[src/rtl/pwm_pkg.sv]
// -----------------------------------------------------------------------------
// pwm_pkg
//   Shared types, constants and helpers for the multi-channel PWM block.
//   Contents:
//     CW          counter/duty width (2**CW must exceed the PWM period)
//     duty_t      one duty or counter value
//     MODE_EDGE   counter runs 0..PERIOD-1 and wraps
//     MODE_CENTER counter runs up to PERIOD and back down to 1
//     sat_step()  adds a button step, wrapping back to a minimum duty
// -----------------------------------------------------------------------------
package pwm_pkg;

   localparam int CW = 8;

   typedef logic [CW-1:0] duty_t;
   typedef logic [CW:0]   duty_ext_t;

   localparam bit MODE_EDGE   = 1'b0;
   localparam bit MODE_CENTER = 1'b1;

   // The sum is formed one bit wider than a duty so it can never overflow;
   // anything beyond the limit falls back to dmin rather than saturating.
   function automatic duty_t sat_step(input duty_t cur, input duty_t step,
                                      input duty_t limit, input duty_t dmin);
      duty_ext_t sum;
      sum = duty_ext_t'(cur) + duty_ext_t'(step);
      if (sum > duty_ext_t'(limit)) begin
         return dmin;
      end
      return sum[CW-1:0];
   endfunction

endpackage

[src/rtl/pwm_multi_ch_if.sv]
// -----------------------------------------------------------------------------
// pwm_multi_ch_if
//   Duty-write bus of the multi-channel PWM block.
//   Signals:
//     wr_en    one-cycle write strobe
//     wr_ch    channel index; indices >= NCH are ignored by the PWM block
//     wr_duty  duty value, clamped to the period inside the PWM block
//   Modports: master drives the bus, slave (the PWM block) receives it.
// -----------------------------------------------------------------------------
interface pwm_multi_ch_if
   import pwm_pkg::*;
#(
   parameter int NCH = 4
);
   localparam int CHW = (NCH > 1) ? $clog2(NCH) : 1;

   logic           wr_en;
   logic [CHW-1:0] wr_ch;
   duty_t          wr_duty;

   modport master (output wr_en, output wr_ch, output wr_duty);
   modport slave  (input  wr_en, input  wr_ch, input  wr_duty);

endinterface

[src/rtl/pwm_step_sync.sv]
// -----------------------------------------------------------------------------
// pwm_step_sync
//   Per-bit two-flop synchronizer followed by a rising-edge detector for the
//   asynchronous push-button inputs.
//   Ports:
//     CLK      system clock
//     RST      synchronous, active-high reset
//     async_i  raw button levels, one per channel
//     rise_o   one-cycle pulse per synchronized rising edge; a held button
//              gives a single pulse
// -----------------------------------------------------------------------------
module pwm_step_sync #(
   parameter int NCH = 4
) (
   input  logic           CLK,
   input  logic           RST,
   input  logic [NCH-1:0] async_i,
   output logic [NCH-1:0] rise_o
);

   logic [NCH-1:0] sync1_q, sync1_d;
   logic [NCH-1:0] sync2_q, sync2_d;
   logic [NCH-1:0] prev_q,  prev_d;

   // NOTE: every variable assigned here gets a value on every pass, so no latch is inferred.
   always_comb begin
      sync1_d = async_i;
      sync2_d = sync1_q;
      prev_d  = sync2_q;
   end

   // NOTE: state flops use non-blocking assignments so all of them update together at the edge.
   always_ff @(posedge CLK) begin
      if (RST) begin
         sync1_q <= '0;
         sync2_q <= '0;
         prev_q  <= '0;
      end else begin
         sync1_q <= sync1_d;
         sync2_q <= sync2_d;
         prev_q  <= prev_d;
      end
   end

   // Combinational from flops, so a press reaches the duty shadow on the
   // third clock edge after the button rises.
   assign rise_o = sync2_q & ~prev_q;

endmodule

[src/rtl/pwm_multi_ch.sv]
// -----------------------------------------------------------------------------
// pwm_multi_ch
//   NCH-channel PWM generator sharing one period counter. Each channel keeps a
//   shadow duty (written over the bus or stepped by a button) and an active
//   duty that is reloaded from the shadow only on the last cycle of a period,
//   so width changes never glitch a running pulse.
//   Ports:
//     CLK         16 MHz system clock
//     RST         synchronous, active-high reset
//     step_i      asynchronous push buttons, one per channel
//     wr          duty-write bus (pwm_multi_ch_if.slave)
//     pwm_o       registered PWM outputs, one cycle behind the counter
//     period_end  registered one-cycle pulse following the last period cycle
//   Configuration:
//     PWM_CENTER_ALIGN_EN  defined: center-aligned counting, period 2*PERIOD
//                          undefined: edge-aligned counting, period PERIOD
// -----------------------------------------------------------------------------
module pwm_multi_ch
   import pwm_pkg::*;
#(
   parameter int NCH       = 4,
   parameter int PERIOD    = 100,
   parameter int DUTY_INIT = 20,
   parameter int DUTY_MIN  = 20,
   parameter int STEP      = 10
) (
   input  logic              CLK,
   input  logic              RST,
   input  logic [NCH-1:0]    step_i,
   pwm_multi_ch_if.slave     wr,
   output logic [NCH-1:0]    pwm_o,
   output logic              period_end
);

   localparam int CHW = (NCH > 1) ? $clog2(NCH) : 1;

`ifdef PWM_CENTER_ALIGN_EN
   localparam bit MODE = MODE_CENTER;
`else
   localparam bit MODE = MODE_EDGE;
`endif

   // Counter value on the last cycle of a period (down-count 1 when centered).
   localparam duty_t LAST_CNT = (MODE == MODE_CENTER) ? duty_t'(1) : duty_t'(PERIOD - 1);

   duty_t          cnt_q, cnt_d;
   logic           last_cyc;
   logic           period_end_q, period_end_d;
   logic [NCH-1:0] step_rise;

   pwm_step_sync #(.NCH(NCH)) u_step_sync (
      .CLK     (CLK),
      .RST     (RST),
      .async_i (step_i),
      .rise_o  (step_rise)
   );

   // ---------------------------------------------------------------- counter
`ifdef PWM_CENTER_ALIGN_EN
   logic up_q, up_d;

   always_comb begin
      up_d  = up_q;
      cnt_d = cnt_q;
      if (up_q) begin
         if (cnt_q == duty_t'(PERIOD)) begin
            up_d  = 1'b0;
            cnt_d = cnt_q - duty_t'(1);
         end else begin
            cnt_d = cnt_q + duty_t'(1);
         end
      end else begin
         if (cnt_q == LAST_CNT) begin
            up_d  = 1'b1;
            cnt_d = '0;
         end else begin
            cnt_d = cnt_q - duty_t'(1);
         end
      end
   end

   assign last_cyc = !up_q && (cnt_q == LAST_CNT);

   always_ff @(posedge CLK) begin
      if (RST) begin
         up_q <= 1'b1;
      end else begin
         up_q <= up_d;
      end
   end
`else
   always_comb begin
      cnt_d = (cnt_q == LAST_CNT) ? '0 : cnt_q + duty_t'(1);
   end

   assign last_cyc = (cnt_q == LAST_CNT);
`endif

   always_comb begin
      period_end_d = last_cyc;
   end

   always_ff @(posedge CLK) begin
      if (RST) begin
         cnt_q        <= '0;
         period_end_q <= 1'b0;
      end else begin
         cnt_q        <= cnt_d;
         period_end_q <= period_end_d;
      end
   end

   assign period_end = period_end_q;

   // ---------------------------------------------------------- per channel
   for (genvar ch = 0; ch < NCH; ch++) begin : g_ch
      duty_t shadow_q, shadow_d;
      duty_t active_q, active_d;
      logic  pwm_q, pwm_d;
      logic  wr_hit;

      // An out-of-range index matches no channel, so such writes vanish.
      assign wr_hit = wr.wr_en && (wr.wr_ch == CHW'(ch));

      always_comb begin
         shadow_d = shadow_q;
         // A write on this channel takes priority and swallows a same-cycle step.
         if (wr_hit) begin
            shadow_d = (wr.wr_duty > duty_t'(PERIOD)) ? duty_t'(PERIOD) : wr.wr_duty;
         end else if (step_rise[ch]) begin
            shadow_d = sat_step(shadow_q, duty_t'(STEP), duty_t'(PERIOD), duty_t'(DUTY_MIN));
         end
         // Reload reads the pre-write shadow, so a write on the last cycle
         // lands one period later.
         active_d = last_cyc ? shadow_q : active_q;
         pwm_d    = (cnt_q < active_q);
      end

      always_ff @(posedge CLK) begin
         if (RST) begin
            shadow_q <= duty_t'(DUTY_INIT);
            active_q <= duty_t'(DUTY_INIT);
            pwm_q    <= 1'b0;
         end else begin
            shadow_q <= shadow_d;
            active_q <= active_d;
            pwm_q    <= pwm_d;
         end
      end

      assign pwm_o[ch] = pwm_q;
   end

endmodule

[src/flat_wrapper.sv]
// flat-port wrapper written by rule: the top's interface ports become plain ports
module pwm_multi_ch_flat import pwm_pkg::*;
#(
   parameter int NCH       = 4,
   parameter int PERIOD    = 100,
   parameter int DUTY_INIT = 20,
   parameter int DUTY_MIN  = 20,
   parameter int STEP      = 10
)
  (CLK, RST, step_i, pwm_o, period_end, wr_wr_en, wr_wr_ch, wr_wr_duty);
  pwm_multi_ch_if #(.NCH(NCH)) wr_i ();
  input  logic CLK;
  input  logic RST;
  input  logic [NCH-1:0] step_i;
  output logic [NCH-1:0] pwm_o;
  output logic period_end;
  input wire logic [$bits(wr_i.wr_en)-1:0] wr_wr_en;
  input wire logic [$bits(wr_i.wr_ch)-1:0] wr_wr_ch;
  input wire logic [$bits(wr_i.wr_duty)-1:0] wr_wr_duty;
  assign wr_i.wr_en = wr_wr_en;
  assign wr_i.wr_ch = wr_wr_ch;
  assign wr_i.wr_duty = wr_wr_duty;
  pwm_multi_ch #(.NCH(NCH), .PERIOD(PERIOD), .DUTY_INIT(DUTY_INIT), .DUTY_MIN(DUTY_MIN), .STEP(STEP)) u_core (.CLK(CLK), .RST(RST), .step_i(step_i), .wr(wr_i), .pwm_o(pwm_o), .period_end(period_end));
endmodule
[config.mk]
export PLATFORM = asap7
export DESIGN_NAME = pwm_multi_ch_flat
export DESIGN_NICKNAME = d
export VERILOG_FILES = /design/src/rtl/pwm_pkg.sv /design/src/rtl/pwm_multi_ch_if.sv /design/src/rtl/pwm_step_sync.sv /design/src/rtl/pwm_multi_ch.sv /design/src/flat_wrapper.sv
export SDC_FILE = /design/constraint.sdc
export NUM_CORES = 1
export LEC_CHECK = 0
export BUFFER_PORTS_ARGS = -buffer_cell BUFx2_ASAP7_75t_R
export CAP_MARGIN = 0
export CORE_ASPECT_RATIO = 1.5
export CORE_MARGIN = 1
export CORE_UTILIZATION = 61
export CORNER = BC
export DETAILED_ROUTE_END_ITERATION = 8
export GPL_TIMING_DRIVEN = 1
export PLACE_DENSITY = 0.81
export REMOVE_ABC_BUFFERS = 1
export SYNTH_ARGS = -nofsm -noshare
export SYNTH_HDL_FRONTEND = slang
export SYNTH_HIERARCHICAL = 1
export SYNTH_MINIMUM_KEEP_SIZE = 0
export SYNTH_SLANG_ARGS = --single-unit
[constraint.sdc]
# times in ps, capacitances in fF
create_clock -name CLK -period 310 [get_ports CLK]
set_clock_uncertainty 20 [all_clocks]
set_input_delay 31 -clock CLK [delete_from_list [all_inputs] [get_ports CLK]]
set_output_delay 31 -clock CLK [all_outputs]
set_load 5 [all_outputs]
## Yosys cells after proc, flatten, opt, wreduce, memory -nomap -nowiden

Cells that the tools add are included.

| word-level totals | value |
|---|---|
| flip-flop bits (word level) | 89 |
| output and inout bits | 5 |
| logic and storage cells | 76 |

| operators by class | value |
|---|---|
| order comparisons | 9 |
| equality and inequality tests | 4 |
| bitwise operators | 2 |
| add/sub/neg operators | 5 |
| reductions and logical operators | 10 |
| mux-type cells | 29 |

Operators by type and width:

| cell | count |
|---|---|
| $mux W8 | 17 |
| $add A8 B4 Y9 const B | 4 |
| $gt A9 B7 Y1 const B | 4 |
| $lt A8 B8 Y1 | 4 |
| $mux W1 | 12 |
| $add A8 B1 Y8 const B | 1 |
| $eq A8 B7 Y1 const B | 1 |
| $gt A8 B7 Y1 const B | 1 |
| $reduce_bool A2 Y1 | 4 |
| $and A4 B4 Y4 | 1 |
| $eq A2 B2 Y1 const B | 2 |
| $logic_and A1 B1 Y1 | 4 |
| $not A4 Y4 | 1 |
| $eq A2 B1 Y1 const B | 1 |
| $logic_not A2 Y1 | 1 |
| $reduce_or A2 Y1 | 1 |

## Longest topological paths before layout

Gate-level depths: netlist (run 1).

| logic depth | value |
|---|---|
| depth in word-level cells | 8 |
| mapped depth | 9 |

## Hierarchy

Netlist (run 1), hierarchy kept.

By module, submodules not included:

| module | sequential area each (µm²) | times used | area each (µm²) | cells an instance |
|---|---|---|---|---|
| pwm_multi_ch | 20.120 | 1 | 51.220 | 384 |
| pwm_step_sync | 3.499 | 1 | 5.715 | 34 |

## Worst setup path after synthesis (run 1)

No wires, ideal clock.

| path | value |
|---|---|
| kind | register to register |
| from | reg u_core.cnt_q[5] |
| to | reg u_core.g_ch[1].active_q[4] |
| cell stages (with the launch flop) | 7 |
| path buffers | 1 |
| setup time | 14.1 ps |
| data required time | 275.9 ps |
| slack | 103.7 ps |
| data arrival time | 172.2 ps |
| path through | DFFHQNx1 > INVx1 > AND4x1 > AND4x1 > AOI21x1 > BUFx3 > AOI22x1 |

| between the ends | value |
|---|---|
| longest elaborated chain between the ends | 1 |

RTL lines:

| item | line | source |
|---|---|---|
| start: declaration | pwm_multi_ch.sv:46 | `duty_t cnt_q, cnt_d;` |
| start signal: assignment | pwm_multi_ch.sv:108 | `cnt_q <= cnt_d;` |
| $eq A8 B7 Y1 | pwm_multi_ch.sv:96 | `assign last_cyc = (cnt_q == LAST_CNT);` |
| end signal: assignment | pwm_multi_ch.sv:142 | `active_q <= duty_t'(DUTY_INIT);` |
| end signal: assignment | pwm_multi_ch.sv:146 | `active_q <= active_d;` |
| end: declaration | pwm_multi_ch.sv:118 | `duty_t active_q, active_d;` |

Every way passes these cells.
A chain may end at the register's enable or synchronous reset.

## Final worst setup path (run 1)

| path | value |
|---|---|
| from | reg u_core.cnt_q[5] |
| to | reg u_core.g_ch[1].active_q[2] |

Same word-level chain as after synthesis.

==> impl_metrics.ini, run 1 <==
[logic_synthesis]
seq_area_frac_synth = 0.415
ys_ff_latch = 81
synth.distinct_cells = 37
yosys_warnings = 34
async_reset_ff_frac = 0
synth_area_per_cell_sq_um = 0.136
syn_area_sq_um = 56.9
synthFlopType = DFFHQNx1
synthCells = 418

[cts]
clk_path_buf_depth = 2
cts_tree = built
htreeDepth = 3
cts.sink_count = 81
root_buffer = BUFx4
clk_latency_ps = 47
clkTransAtPathRegs_ps = 18
cts_buffers = 9

[worst_hold_path]
hp-start = wr_wr_duty[6]
whs_endpoint = u_core/g_ch[3].shadow_q[6]
worstHoldPathCells = 4
hold_class = in -> reg

[grt]
grt-busiest-layer = M3
grt.total_usage = 0.0951
use_m4 = 0.0270
grt_max_degree = 25
m2_usage = 0.183
grt_pass1_wl_um = 1670
grt_use_m3 = 0.222
grt.overflow.total = 0
grt_pass1_vias = 3649

[detailed_routing]
drt-initial-drc-count = 96
wl_per_cell_um = 1.88
ant_nets = 0
drt_pre_antenna_iters = 3
routed_wl_um = 1020
vias = 3781
drc_errors = 0
vias_per_cell = 6.98

[critical_path]
r2r_end = u_core/g_ch[1].active_q[2]
r2r_cells = 6
r2r-start = u_core/cnt_q[5]
cp-end-kind = register
path_max_fanout = 12
crit_type = reg -> reg
cp-start-kind = register
timing.reg2reg.setup_slack_ps = 61
crit_arrival_ps = 264
crit_required_ps = 325

[cells_and_area]
fill_cells = 481
multi_input_area_sq_um = 29.2
antenna_cells = 0
fin_cells = 542
fin_util = 0.694
drive_above_1_share = 0.333
nets = 469
final_area_sq_um = 63.1
seqCellArea_sq_um = 23.6
syn2layout_area_growth_pct = 10.8

[floorplanning]
initial_core_util = 0.626
die-area_sq_um = 137
die_w_um = 9.89
num_rows = 43
core_sq_um = 90.9
num_io_pins = 22
die_y_um = 13.8

[power_and_ir_drop]
powerDensity_mw_per_mm2 = 13700
ir_drop_v = 0.00522
p_leak_uw = 0.0396

[place]
gp_congestion = 0.579
hpwl_um = 780
placed_cells = 509
pre_cts_ws_ps = 61.6
port-buffer-count = 21
place_area_sq_um = 59.5

[sta]
drv_slew = 0
tns_ps = 0
rsz0062_at_grt = no
finalCritPeriodShare = 0.803
hold_violations = 0
setup_ws_ps = 60.9
setup_violations = 0
period_minus_slack_ps = 249
slew_headroom = 0.671
max_freq_ghz = 4.01
worst_slew_pin_slew_ps = 105

[job]
cap_violations = 0

[outcome]
status = completed
## cells by family after synthesis
kind of cell,count (synthesis),share of synthesized area
compound gates,135,0.287
simple gates,122,0.195
flops,81,0.415
buf+inv,68,0.0722
xor+xnor,6,0.0169
fa+ha+maj,6,0.0138
## where the power goes
group          internal (uW)  switching [uW]  total (uW)
logic                   55.7            56.8         112
registers                408            17.2         425
clock network            188             139         326
## per-stage QoR
stage               hold WS (ps)  total power, uW
floorplan                   5.73              523
global placement            13.4              545
detailed placement          13.6              546
CTS                         2.22              863
global route                1.23              881
finish                      3.10              864
## Yosys cell counts (all sizes together) (2+ instances only)
cell type | n | area share
OR3 | 21 | 0.032
OAI22 | 26 | 0.067
AND2 | 26 | 0.044
AO221 | 4 | 0.010
AOI22 | 10 | 0.026
XNOR2 | 2 | 0.0056
OA21 | 20 | 0.036
XOR2 | 4 | 0.011
AO21 | 26 | 0.040
BUF | 20 | 0.033
DFFHQN | 81 | 0.41
INV | 48 | 0.039
OA211 | 13 | 0.027
AO32 | 8 | 0.016
AOI21 | 8 | 0.016
AND4 | 3 | 0.0054
AO22 | 2 | 0.0046
AND3 | 12 | 0.018
NAND2 | 22 | 0.034
NOR2 | 21 | 0.033
OR2 | 14 | 0.022
OAI21 | 10 | 0.020
OA222 | 3 | 0.0092
MAJ | 6 | 0.014
AOI211 | 3 | 0.0092
## area by class of cell
type	instances	share of cell area
clock buffers	13	0.0340
clock inverters	2	0.00231
inverters	48	0.0354
multi-input cells	269	0.463
flip-flops and latches	81	0.374
well taps	86	0.0397
repair buffers	43	0.0515
## state kept, by name, summed over array words and instances (netlist names)
signal                      flops
u_core/cnt_q                    8
u_core/g_ch.active_q           28
u_core/g_ch.pwm_q               4
u_core/g_ch.shadow_q           28
u_core/period_end               1
u_core/u_step_sync/prev_d       4
u_core/u_step_sync/prev_q       4
u_core/u_step_sync/sync1_q      4
## layer usage
layer / up-vias / wire length (um) / share of wire
M7: - / 0 / 0
M6: 0 / 0 / 0
M5: 0 / 17 / 0.017
M4: 14 / 64 / 0.063
M3: 170 / 588 / 0.58
M2: 2062 / 348 / 0.34
M1: 1535 / - / -
## critical path, stage by stage (launching register included)
cell	delay, ps
DFFHQNx1	51
INVx1	22
AND4x1	20
AND4x1	19
NAND2x1	49
INVx2	34
AOI22x1	17
## repair_timing
item | 4_1_cts | 5_1_grt
setup buffers | 0 | 0
hold buffers | 18 | 0
endpoints found under the hold margin | 12 | 0
resized for setup | 0 | 0
## how the worst max path moves through the flow
stage | startpoint | to | slack (ps) | cells past startpoint
finish | u_core/cnt_q[5] | u_core/g_ch[1].active_q[2] | 61 | 6
floorplan | u_core/cnt_q[5] | u_core/g_ch[0].active_q[2] | 52 | 6
global placement | u_core/cnt_q[5] | u_core/g_ch[1].active_q[2] | 65 | 6
CTS | u_core/cnt_q[5] | u_core/g_ch[1].active_q[2] | 61 | 6
global route | u_core/cnt_q[6] | u_core/g_ch[3].active_q[2] | 51 | 5
detailed placement | u_core/cnt_q[5] | u_core/g_ch[0].active_q[2] | 62 | 6
## layout by cell type, fill, tap and decap left out, types with 3 or more instances in the layout
cell type	count
OAI22x1	26
AND2x4	4
AO21x1	26
OR2x2	14
INVx1	45
AO32x1	8
XOR2x2	4
AND3x1	12
AND4x1	3
OR3x1	21
NAND2x1	22
MAJx2	6
BUFx4	9
OAI21x1	10
AND2x2	22
AO221x1	4
OA211x2	13
BUFx2	39
DFFHQNx1	81
BUFx3	3
AOI22x1	10
OA222x2	3
NOR2x1	20
AOI211x1	3
OA21x2	20
AOI21x1	8
No activity file was read; power rests on OpenSTA's default activity.
==> inputs of run 2 (changes only) <==
ABC_AREA = 1   (was default)
clock period = 255 ps   (was 310 ps; I/O delays follow)
==> run 2 against run 1 <==
- non-clock buffer count is 18 higher
- count of clock-buffer cells in the layout up 1
- clock power increased by 4%
- highest routed layer unchanged
==> impl_metrics.ini, run 2 <==
[floorplanning]
die_y_um = 15.0
die-area_sq_um = 160
num_io_pins = 22
num_rows = 47
initial_core_util = 0.628
die_w_um = 10.7
core_sq_um = 110

[logic_synthesis]
synth_area_per_cell_sq_um = 0.128
syn_area_sq_um = 68.8
yosysTopAreaCell = DFFHQNx1
synthCells = 539
post_synth_most_frequent_cells = 92 x INVx1, 81 x DFFHQNx1, 52 x NAND2x1
synth_area_leaders = DFFHQNx1 34%, NAND2x1 6.6%, AOI21x1 6.3%
synth.distinct_cells = 35
async_reset_ff_frac = 0
yosys_warnings = 34
yosysMostFrequentCell = INVx1
synthFlopType = DFFHQNx1
ys_ff_latch = 81
seq_area_frac_synth = 0.343
synth.top_cell.area_share = 0.343

[cells_and_area]
final_area_sq_um = 75.7
final_cell_mix = 92 x INVx1, 81 x DFFHQNx1, 58 x BUFx2
fill_cells = 534
antenna_cells = 0
multi_input_area_sq_um = 38.5
nets = 607
reg.largest.list = u_core/g_ch.active_q x28, u_core/g_ch.shadow_q x28, u_core/cnt_q x8
seqCellArea_sq_um = 23.6
layout_commonest_cell = INVx1
syn2layout_area_growth_pct = 9.93
drive_above_1_share = 0.328

[sta]
slew_headroom = 0.728
setup_violations = 0
hold_violations = 0
worst_slew_pin_slew_ps = 86.9
drv_slew = 0
rsz0062_at_grt = no
tns_ps = 0
max_freq_ghz = 4.78
period_minus_slack_ps = 209
finalCritPeriodShare = 0.820

[cts]
clk_path_buf_depth = 2
clk_latency_ps = 47
cts_buffers = 9
htreeDepth = 3
clkTransAtPathRegs_ps = 19
post-cts-setup-buffer-count = 0
cts.sink_count = 81
root_buffer = BUFx4
cts_tree = built

[place]
port-buffer-count = 21
gp_congestion = 0.552
place_area_sq_um = 71.3
hpwl_um = 907

[critical_path]
slowest_delay_ps = 64
crit_type = reg -> reg
cp_num_buf_inv = 2
path_max_fanout = 7
crit_arrival_ps = 229
cp-start-kind = register
crit_required_ps = 275
r2r_cells = 6
cpMostUsedCell = NAND2x1
slowest_stage = DFFHQNx1
worstPathCellList = INVx3 > AND3x1 > NAND2x1 > INVx1 > NAND2x1 > AND3x4
cp.depth = 6
cp-end-kind = register
crit_family = simple AND/OR/NAND/NOR gates

[detailed_routing]
vias_per_cell = 6.29
wl_per_cell_um = 1.66
drc_errors = 0
drt-initial-drc-count = 79
ant_nets = 0
routed_wl_um = 1140
drt_pre_antenna_iters = 4
vias = 4326

[grt]
grt_pass1_vias = 4321
grt_max_degree = 33
grt.overflow.total = 0
grt.total_usage = 0.0929
grt_pass1_wl_um = 1910

[power_and_ir_drop]
power_uw = 1040
p_leak_uw = 0.0475
ir_drop_v = 0.00453
powerDensity_mw_per_mm2 = 13800

[worst_hold_path]
hold_class = in -> reg
worstHoldPathCells = 4

[outcome]
status = completed

[job]
cap_violations = 0
-- run 2: report_power, final --
group | internal (uW) | switching [uW]
Combinational | 79.2 | 108
Clock | 180 | 160
Sequential | 497 | 20.9
Total | 756 | 289
-- run 2: final timing paths --
check,startpoint,endpoint,slack (ps)
worst max register to register,u_core/cnt_q[2],u_core/cnt_q[5],46
worst min-delay path,wr_wr_ch[1],u_core/g_ch[1].shadow_q[3],2
worst max-delay path,u_core/cnt_q[2],u_core/cnt_q[5],46
worst min register to register,u_core/u_step_sync/sync1_q[0],u_core/u_step_sync/prev_d[0],16
-- run 2: through the flow --
| step | hold slack [ps] | cells | worst slack, ps | util |
|---|---|---|---|---|
| floorplan | 0.0226 | 518 | 47.7 | - |
| global placement | 16.9 | 639 | 48.3 | 0.651 |
| detailed placement | 17.0 | 639 | 46.3 | 0.651 |
| CTS | 0.251 | 688 | 48.4 | 0.690 |
| global route | 0.906 | 688 | 40.7 | 0.690 |
| finish | 2.19 | 688 | 45.9 | 0.690 |
-- run 2: routing by layer --
layer  routed length, um  up-vias  track usage
M1                     -     1828            -
M2                   403     2354        0.177
M3                   660      127        0.217
M4                    56       17       0.0243
M5                    22        0       0.0258
M6                     0        0            0
M7                     0        -            0
-- run 2: area by class of cell --
cell class                 instances  area share
inverter                          97      0.0580
clock buffer                      14      0.0239
tap                               94      0.0362
clock inverter                     1    0.000963
sequential                        81       0.312
timing repair buffer              61      0.0607
multi-input combinational        340       0.508
-- run 2: what timing repair did --
action / 4_1_cts / 5_1_grt
hold endpoints to repair: 37 / 0
gates resized for setup: 0 / 0
hold buffers: 34 / 0
-- run 2: cell families (layout without fill, tap and decap cells) --
| kind of cell | count (synthesis) | in the layout | synth area share |
|---|---|---|---|
| AND/OR/NAND/NOR | 175 | 175 | 0.260 |
| flip-flops | 81 | 81 | 0.343 |
| adder cells (fa/ha/maj) | 12 | 12 | 0.0229 |
| AO/OA/AOI/OAI | 133 | 133 | 0.229 |
| buffers and inverters | 118 | 173 | 0.0983 |
| XOR/XNOR | 20 | 20 | 0.0466 |
-- run 2: tightest hold or removal path, delay by kind of cell --
kind / cells / cell delay (ps)
AND/OR/NAND/NOR: 2 / 31
buffers and inverters: 1 / 15
AO/OA/AOI/OAI: 1 / 8
==> inputs of run 3 (changes only) <==
clock period = 210 ps   (was 255 ps; I/O delays follow)
==> run 3 against run 2 <==
- critical path depth is 1 higher
- die area is the same
- global-route usage is 0.25 points higher
- utilization increased by 1.7 points
- flip-flop and latch count did not move
- maximum frequency is 3.9% higher
- sequential power increased by 21%
- clock power up 30%
- total power up 25%
- largest cell class unchanged
- highest routed layer unchanged
==> impl_metrics.ini, run 3 (synthesis gave the netlist of run 2 again) <==
[cts]
cts_tree = built
cts.sink_count = 81
clk_latency_ps = 48
clk_path_buf_depth = 2
htreeDepth = 3
root_buffer = BUFx4
clkTransAtPathRegs_ps = 20
cts_buffers = 9
post-cts-setup-buffer-count = 0

[place]
hpwl_um = 925
gp_congestion = 0.589
pre_cts_ws_ps = 11.0
port-buffer-count = 21
placed_cells = 649

[power_and_ir_drop]
ir_drop_v = 0.00567
p_leak_uw = 0.0493
powerDensity_mw_per_mm2 = 16900

[detailed_routing]
drc_errors = 0
vias = 4442
drt_pre_antenna_iters = 3
ant_nets = 0
drt-initial-drc-count = 68
vias_per_cell = 6.27
routed_wl_um = 1190
wl_per_cell_um = 1.67

[sta]
fin_hold_ws_ps = 1.40
max_freq_ghz = 4.97
drv_slew = 0
rsz0062_at_grt = no
finalCritPeriodShare = 0.958
period_minus_slack_ps = 201
setup_ws_ps = 8.87
setup_violations = 0
tns_ps = 0
worst_slew_pin_slew_ps = 68.9
slew_headroom = 0.785
hold_violations = 0

[grt]
m2_usage = 0.184
grt_use_m3 = 0.223
grt.overflow.total = 0
use_m4 = 0.0256
grt_max_degree = 33
grt-busiest-layer = M3
grt_pass1_vias = 4420
grt.total_usage = 0.0954
grt_pass1_wl_um = 1970

[critical_path]
crit_type = reg -> reg
cp_num_buf_inv = 2
cp-start-kind = register
slowest_delay_ps = 48
worstPathCellList = NOR2x1 > INVx1 > OAI21x1 > NAND2x1 > OAI21x1 > AOI21x1 > BUFx2
path_max_fanout = 6
slowest_stage = DFFHQNx1
crit_arrival_ps = 221
crit_required_ps = 230
crit_family = simple AND/OR/NAND/NOR gates
cpMostUsedCell = OAI21x1
cp-end-kind = register

[cells_and_area]
fin_cells = 709
final_cell_mix = 92 x INVx1, 81 x DFFHQNx1, 65 x BUFx2
reg.largest.list = u_core/g_ch.active_q x28, u_core/g_ch.shadow_q x28, u_core/cnt_q x8
drive_above_1_share = 0.351
fill_cells = 511
syn2layout_area_growth_pct = 12.7
antenna_cells = 0
nets = 627
layout_commonest_cell = INVx1

[floorplanning]
die_w_um = 10.7
die_y_um = 15.0
die-area_sq_um = 160
initial_core_util = 0.628
num_io_pins = 22
num_rows = 47
core_sq_um = 110

[job]
cap_violations = 0

[worst_hold_path]
hold_class = in -> reg

[outcome]
status = completed
==> run 3: layout make-up <==
| type | count | area, sq um | share of cell area |
|---|---|---|---|
| multi-input cells | 340 | 38.5 | 0.496 |
| well taps | 94 | 2.74 | 0.0353 |
| repair buffers | 81 | 6.31 | 0.0814 |
| inverters | 97 | 4.39 | 0.0566 |
| flip-flops and latches | 81 | 23.6 | 0.304 |
| clock buffers | 12 | 1.71 | 0.0220 |
| clock inverters | 4 | 0.365 | 0.00470 |
==> run 3: power by group <==
| part | internal (uW) | total (uW) | switching [uW] |
|---|---|---|---|
| clock | 222 | 443 | 220 |
| sequential | 602 | 627 | 24.5 |
| combinational | 104 | 239 | 135 |
| total | 929 | 1310 | 380 |
==> run 3: final timing paths <==
| kind | start | end | slack, ps | cells past startpoint |
|---|---|---|---|---|
| setup / recovery | u_core/u_step_sync/prev_d[3] | u_core/g_ch[3].shadow_q[6] | 9 | 7 |
| hold / removal | wr_wr_duty[3] | u_core/g_ch[2].shadow_q[3] | 1 | 5 |
| hold reg to reg | u_core/u_step_sync/sync1_q[0] | u_core/u_step_sync/prev_d[0] | 15 | 1 |
| setup reg to reg | u_core/u_step_sync/prev_d[3] | u_core/g_ch[3].shadow_q[6] | 9 | 7 |
==> run 3: worst reg2reg max path, delay by kind of cell (launching register included) <==
kind / cells / stage delay, ps
simple gates: 2 / 50
flops: 1 / 48
compound gates: 3 / 48
buf+inv: 2 / 28
==> run 3: repair_timing <==
action	4_1_cts	5_1_grt
hold buffers	44	0
resized for setup	0	0
hold endpoints to repair	35	0
==> run 3: metal layers <==
layer	vias to the layer above	wire [um]	part of all wire
M7	-	0	0
M6	0	0	0
M5	0	23	0.019
M4	20	69	0.058
M3	156	680	0.57
M2	2397	413	0.35
M1	1869	-	-
==> run 3: metrics by stage <==
stage / area (sq um) / power, uW / util
2_1_floorplan: 66.5 / 822 / -
3_3_place_gp: 72.3 / 866 / 0.660
4_1_cts: 77.6 / 1310 / 0.708
5_1_grt: 77.6 / 1340 / 0.708
3_5_place_dp: 72.3 / 869 / 0.660
6_report: 77.6 / 1310 / 0.708
